--- src/rtl/fsm_evt_stretch_pkg.sv ---
// Shared definitions for the event stretcher: state encoding, the default
// stretch length derived from the divided FSM clock, and counter sizing.
package fsm_evt_stretch_pkg;

  localparam int FSM_CLK_ARR    = 125000;
  localparam int FSM_CLK_PERIOD = 2 * (FSM_CLK_ARR + 1);

  typedef enum logic [1:0] {
    IDLE = 2'b00,
    HOLD = 2'b01,
    GAP  = 2'b10
  } state_t;

  // Width of a counter that must reach max(hold_cyc, gap_cyc)-1; never below 1 bit.
  function automatic int cnt_width(input int hold_cyc, input int gap_cyc);
    int m;
    m = (hold_cyc > gap_cyc) ? hold_cyc : gap_cyc;
    return ($clog2(m) < 1) ? 1 : $clog2(m);
  endfunction

endpackage

--- src/rtl/fsm_evt_stretch_chan.sv ---
// One stretcher channel: edge detect, HOLD/GAP sequencer, pending queue
// counter with saturation and a sticky overflow flag.
module fsm_evt_chan
  import fsm_evt_stretch_pkg::*;
#(
  parameter int HOLD_CYC = FSM_CLK_PERIOD,
  parameter int GAP_CYC  = FSM_CLK_PERIOD,
  parameter int PEND_W   = 2
) (
  input  logic clk,
  input  logic rst_n,
  input  logic evt_in,
  input  logic ovf_clr,
  output logic evt_hold,
  output logic busy,
  output logic ovf
);

  localparam int                CW        = cnt_width(HOLD_CYC, GAP_CYC);
  localparam logic [CW-1:0]     HOLD_LAST = CW'(HOLD_CYC - 1);
  localparam logic [CW-1:0]     GAP_LAST  = CW'(GAP_CYC - 1);
  localparam logic [PEND_W-1:0] PEND_MAX  = {PEND_W{1'b1}};

  state_t              state_reg, state_next;
  logic [CW-1:0]       cnt_reg, cnt_next;
  logic [PEND_W-1:0]   pend_reg, pend_next;
  logic                prev_reg;
  logic                armed_reg;
  logic                ovf_reg, ovf_next;
  logic                evt_hold_reg, evt_hold_next;
  logic                busy_reg, busy_next;
  logic                rise;
  logic                pend_inc;
  logic                ovf_set;

  // A level already high when reset releases must be seen low before it can count.
  assign rise = evt_in & ~prev_reg & armed_reg;

  always_ff @(posedge clk) begin
    if (!rst_n) begin
      state_reg    <= IDLE;
      cnt_reg      <= '0;
      pend_reg     <= '0;
      prev_reg     <= 1'b0;
      armed_reg    <= 1'b0;
      ovf_reg      <= 1'b0;
      evt_hold_reg <= 1'b0;
      busy_reg     <= 1'b0;
    end else begin
      state_reg    <= state_next;
      cnt_reg      <= cnt_next;
      pend_reg     <= pend_next;
      prev_reg     <= evt_in;
      armed_reg    <= armed_reg | ~evt_in;
      ovf_reg      <= ovf_next;
      evt_hold_reg <= evt_hold_next;
      busy_reg     <= busy_next;
    end
  end

  always_comb begin
    state_next = state_reg;
    cnt_next   = cnt_reg;
    pend_next  = pend_reg;
    pend_inc   = 1'b0;
    ovf_set    = 1'b0;
    unique case (state_reg)
      IDLE: begin
        if (rise) begin
          state_next = HOLD;
          cnt_next   = '0;
        end
      end
      HOLD: begin
        pend_inc = rise;
        if (cnt_reg == HOLD_LAST) begin
          state_next = GAP;
          cnt_next   = '0;
        end else begin
          cnt_next = cnt_reg + CW'(1);
        end
      end
      GAP: begin
        if (cnt_reg == GAP_LAST) begin
          cnt_next = '0;
          // A rise on the final gap cycle replaces the dequeued entry, or starts directly.
          if (pend_reg != '0) begin
            state_next = HOLD;
            if (!rise) pend_next = pend_reg - PEND_W'(1);
          end else if (rise) begin
            state_next = HOLD;
          end else begin
            state_next = IDLE;
          end
        end else begin
          cnt_next = cnt_reg + CW'(1);
          pend_inc = rise;
        end
      end
      default: begin
        state_next = IDLE;
        cnt_next   = '0;
      end
    endcase
    if (pend_inc) begin
      if (pend_reg == PEND_MAX) ovf_set = 1'b1;
      else                      pend_next = pend_reg + PEND_W'(1);
    end
  end

  always_comb begin
    evt_hold_next = (state_next == HOLD);
    busy_next     = (state_next != IDLE) || (pend_next != '0);
    ovf_next      = ovf_set | (ovf_reg & ~ovf_clr);
  end

  assign evt_hold = evt_hold_reg;
  assign busy     = busy_reg;
  assign ovf      = ovf_reg;

endmodule

--- src/rtl/fsm_evt_stretch.sv ---
// Multi-channel event stretcher: widens short clk-domain events so the slow
// divided FSM clock samples each as exactly one high-then-low window.
module fsm_evt_stretch
  import fsm_evt_stretch_pkg::*;
#(
  parameter int CH       = 4,
  parameter int HOLD_CYC = FSM_CLK_PERIOD,
  parameter int GAP_CYC  = FSM_CLK_PERIOD,
  parameter int PEND_W   = 2
) (
  input  logic          clk,
  input  logic          rst_n,
  input  logic [CH-1:0] evt_in,
  input  logic [CH-1:0] ovf_clr,
  output logic [CH-1:0] evt_hold,
  output logic [CH-1:0] busy,
  output logic [CH-1:0] ovf
);

  genvar gi;
  generate
    for (gi = 0; gi < CH; gi++) begin : g_chan
      fsm_evt_chan #(
        .HOLD_CYC (HOLD_CYC),
        .GAP_CYC  (GAP_CYC),
        .PEND_W   (PEND_W)
      ) u_chan (
        .clk      (clk),
        .rst_n    (rst_n),
        .evt_in   (evt_in[gi]),
        .ovf_clr  (ovf_clr[gi]),
        .evt_hold (evt_hold[gi]),
        .busy     (busy[gi]),
        .ovf      (ovf[gi])
      );
    end
  endgenerate

endmodule

--- config.mk ---
export PLATFORM = asap7
export DESIGN_NAME = fsm_evt_stretch
export DESIGN_NICKNAME = d
export VERILOG_FILES = /design/src/rtl/fsm_evt_stretch_pkg.sv /design/src/rtl/fsm_evt_stretch_chan.sv /design/src/rtl/fsm_evt_stretch.sv
export SDC_FILE = /design/constraint.sdc
export NUM_CORES = 1
export LEC_CHECK = 0
export ABC_AREA = 1
export CAP_MARGIN = 40
export CORE_UTILIZATION = 55
export CORNER = WC
export CTS_CLUSTER_DIAMETER = 30
export DETAILED_ROUTE_END_ITERATION = 8
export DONT_BUFFER_PORTS = 1
export PLACE_DENSITY = 0.73
export SLEW_MARGIN = 10
export SYNTH_ARGS = -nofsm -noshare
export SYNTH_HDL_FRONTEND = slang
export SYNTH_SLANG_ARGS = --single-unit
--- constraint.sdc ---
# times in ps, capacitances in fF
create_clock -name clk -period 960 [get_ports clk]
set_input_delay 48 -clock clk [delete_from_list [all_inputs] [get_ports clk]]
set_output_delay 48 -clock clk [all_outputs]
set_load 3 [all_outputs]
==> results.sh <==
export IMPL_drive_above_1_share_pct=16.7
export IMPL_drc=0
export IMPL_startpoint_type="flip-flop"
export IMPL_nNetsFinal=856
export IMPL_grt_overflow_total=0
export IMPL_port_buffers=0
export IMPL_synth_seq_cells=104
export IMPL_rows=48
export IMPL_setup_tns_ps=0
export IMPL_min_period_ps=530
export IMPL_placed_area_um2=95.7
export IMPL_fin_ws_ps=430
export IMPL_synth_net_count=847
export IMPL_routed_via_count=6220
export IMPL_reg2reg_from="g_chan[2].u_chan.prev_reg"
export IMPL_ys_flop_type="DFFHQNx1"
export IMPL_setup_violations_final=0
export IMPL_cts_buffers=9
export IMPL_die_h_um=15.2
export IMPL_final_common_cell="INVx1"
export IMPL_period_share_pct=55.2
export IMPL_ys_warn_count=1
export IMPL_cts_sinks=104
export IMPL_cp_end_kind="flip-flop"
export IMPL_async_flop_share_pct=0
export IMPL_outcome="complete, no violations"
export IMPL_cp_cell_sequence="NAND2x2 > NOR2x2 > OR3x1 > AO21x2 > AOI21x1 > INVx3 > AOI21x1 > AND2x4"
export IMPL_firstDrtPassIters=4
export IMPL_seqCellArea_um2=30.3
export IMPL_place_ws_ps=436
export IMPL_cts_max_level=3
export IMPL_slew_viol_final=0
export IMPL_ir_drop_mv=0.872
export IMPL_vias_per_cell=6.57
export IMPL_wl_m2_um=604
export IMPL_nFillCells=908
export IMPL_fin_hold_ws_ps=11.0
export IMPL_multi_input_area_um2=56.6
export IMPL_critPathRequiredTime_ps=1046
export IMPL_cp_max_fo=10
export IMPL_netlist_instances=837
export IMPL_clock_path_buffers=2
export IMPL_first_global_vias=6086
export IMPL_wl_m4_um=91
export IMPL_r2r_end="g_chan[2].u_chan.cnt_reg[14]"
export IMPL_ant_nets=0
export IMPL_coreArea_um2=170
export IMPL_fin_area_um2=100
export IMPL_slowest_delay_ps=100
export IMPL_final_cell_mix="130 x INVx1, 122 x NOR2x1, 121 x NAND2x1"
export IMPL_grt_max_degree=23
export IMPL_fmax_mhz=1890
export IMPL_grt_pass1_wl_um=2620
export IMPL_cp_arrival_ps=616
export IMPL_critPathSlowestCell="DFFHQNx1"
export IMPL_hold_end="g_chan[3].u_chan.ovf"
export IMPL_dieWidth_um=15.2
export IMPL_cts_root_buf="BUFx4"
export IMPL_cts_resized=0
export IMPL_n_antenna_cell=0
export IMPL_r2r_cells=8
export IMPL_worst_pin_slew_ps=194
export IMPL_largest_register_ffs=72
export IMPL_rsz0062_at_grt="false"
export IMPL_worstSkewPairLatency_ps=100
export IMPL_clk_pin_slew_ps=48
export IMPL_initial_core_util_pct=56.0
export IMPL_wire_per_inst_um=1.64
export IMPL_grt_use_total_pct=8.57
export IMPL_drt_initial_drc_count=113
export IMPL_min_from="ovf_clr[3]"
export IMPL_synth_distinct_cells=29
export IMPL_whs_path_depth=4
export IMPL_cap_violations=0
export IMPL_cts_tree="done"
export IMPL_crit_type="flip-flop to flip-flop"
export IMPL_seq_area_frac_synth_pct=31.8
export IMPL_routed_wl_m3_um=831
export IMPL_dp_hpwl_um=1200
export IMPL_avgSynthCellArea_um2=0.114
export IMPL_syn_area_um2=95.2
export IMPL_leakagePower_nw=1180
export IMPL_r2r_setup_slack_ps=430
export IMPL_powerDensity_mw_per_mm2=1860
export IMPL_hp_class="input port to flip-flop"
export IMPL_totalWireLength_um=1550
export IMPL_area_delta_synth_final_pct=5.24
export IMPL_ios=22
export IMPL_place_congestion=0.551
export IMPL_relSlewSlack_pct=39.5
export IMPL_hold_viol_final=0
export IMPL_dieArea_um2=230
export IMPL_cp_common_cell="AOI21x1"
export IMPL_clock_skew_ps=7.65
==> area by class of cell <==
class,instances,share of cell area (%)
inverters,135,5.98
multi-input cells,569,56.4
flip-flops and latches,104,30.3
clock inverters,4,0.888
well taps,96,2.79
clock buffers,12,1.67
repair buffers,27,1.96
==> kinds of logic after synthesis <==
family,Yosys count,synth area share [%]
buffers and inverters,164,8.76
xor gates and xnor gates,8,1.35
and+or+nand+nor,435,43.2
DFF,104,31.8
AOI/OAI and AO/OA,126,14.8
==> routing by layer <==
layer | part of all wire [%] | up-vias | track usage (%)
M2 | 39 | 3355 | 17.9
M5 | 1.5 | 0 | 1.74
M6 | 0 | 0 | 0
M4 | 5.9 | 23 | 2.38
M1 | - | 2648 | -
M3 | 54 | 194 | 19.2
M7 | 0 | - | 0
==> where the power goes <==
group	leakage, nW	switching, mW	total, mW	internal [mW]
Sequential	265	0.00130	0.103	0.102
Combinational	880	0.0103	0.0170	0.00586
Clock	39.0	0.0365	0.0656	0.0291
==> worst max path at each step <==
stage | startpoint | to | depth (start not counted)
finish | g_chan[2].u_chan.prev_reg | g_chan[2].u_chan.cnt_reg[14] | 8
global route | g_chan[1].u_chan.armed_reg | g_chan[1].u_chan.cnt_reg[15] | 8
CTS | g_chan[2].u_chan.prev_reg | g_chan[2].u_chan.cnt_reg[14] | 8
detailed placement | g_chan[2].u_chan.prev_reg | g_chan[2].u_chan.cnt_reg[14] | 8
global placement | g_chan[2].u_chan.prev_reg | g_chan[2].u_chan.cnt_reg[14] | 8
floorplan | g_chan[0].u_chan.cnt_reg[13] | g_chan[0].u_chan.cnt_reg[16] | 11
==> timing repair <==
action | in CTS | in global routing
setup buffers | 0 | 0
hold buffers | 23 | 4
hold endpoints to repair | 46 | 5
==> Yosys cell counts, types with 2 or more instances <==
cell type	instances	share of area, %
AND3x1	54	5.0
DFFHQNx1	104	32
OA21x2	19	2.0
AO21x1	15	1.4
OR3x1	19	1.7
NOR3x1	18	3.0
XOR2x2	7	1.2
NOR2x1	122	11
AOI21x1	43	5.3
AOI211x1	3	0.55
AND2x2	54	5.0
BUFx3	2	0.18
INVx2	3	0.18
BUFx2	24	1.8
OAI21x1	42	5.1
AO21x2	2	0.21
OA211x2	2	0.24
OR4x1	5	0.54
INVx1	131	6.0
OR2x2	6	0.55
BUFx6f	3	0.46
NAND3x1	18	3.0
NAND2x1	121	11
AND4x1	15	1.6
==> stage by stage <==
step           power [mW]  instances  util, %
2_1_floorplan       0.123        837        -
3_3_place_gp        0.123        904     56.3
3_5_place_dp        0.123        904     56.3
4_1_cts             0.187        943     58.8
5_1_grt             0.191        947     58.9
6_report            0.186        947     58.9
==> worst max-delay path, delay by kind of cell, from the launching register on <==
| kind | cells | cell delay [ps] |
|---|---|---|
| flops | 1 | 100 |
| buf+inv | 1 | 39 |
| compound gates | 3 | 184 |
| simple gates | 4 | 188 |
No activity file was read; power rests on OpenSTA's default activity.
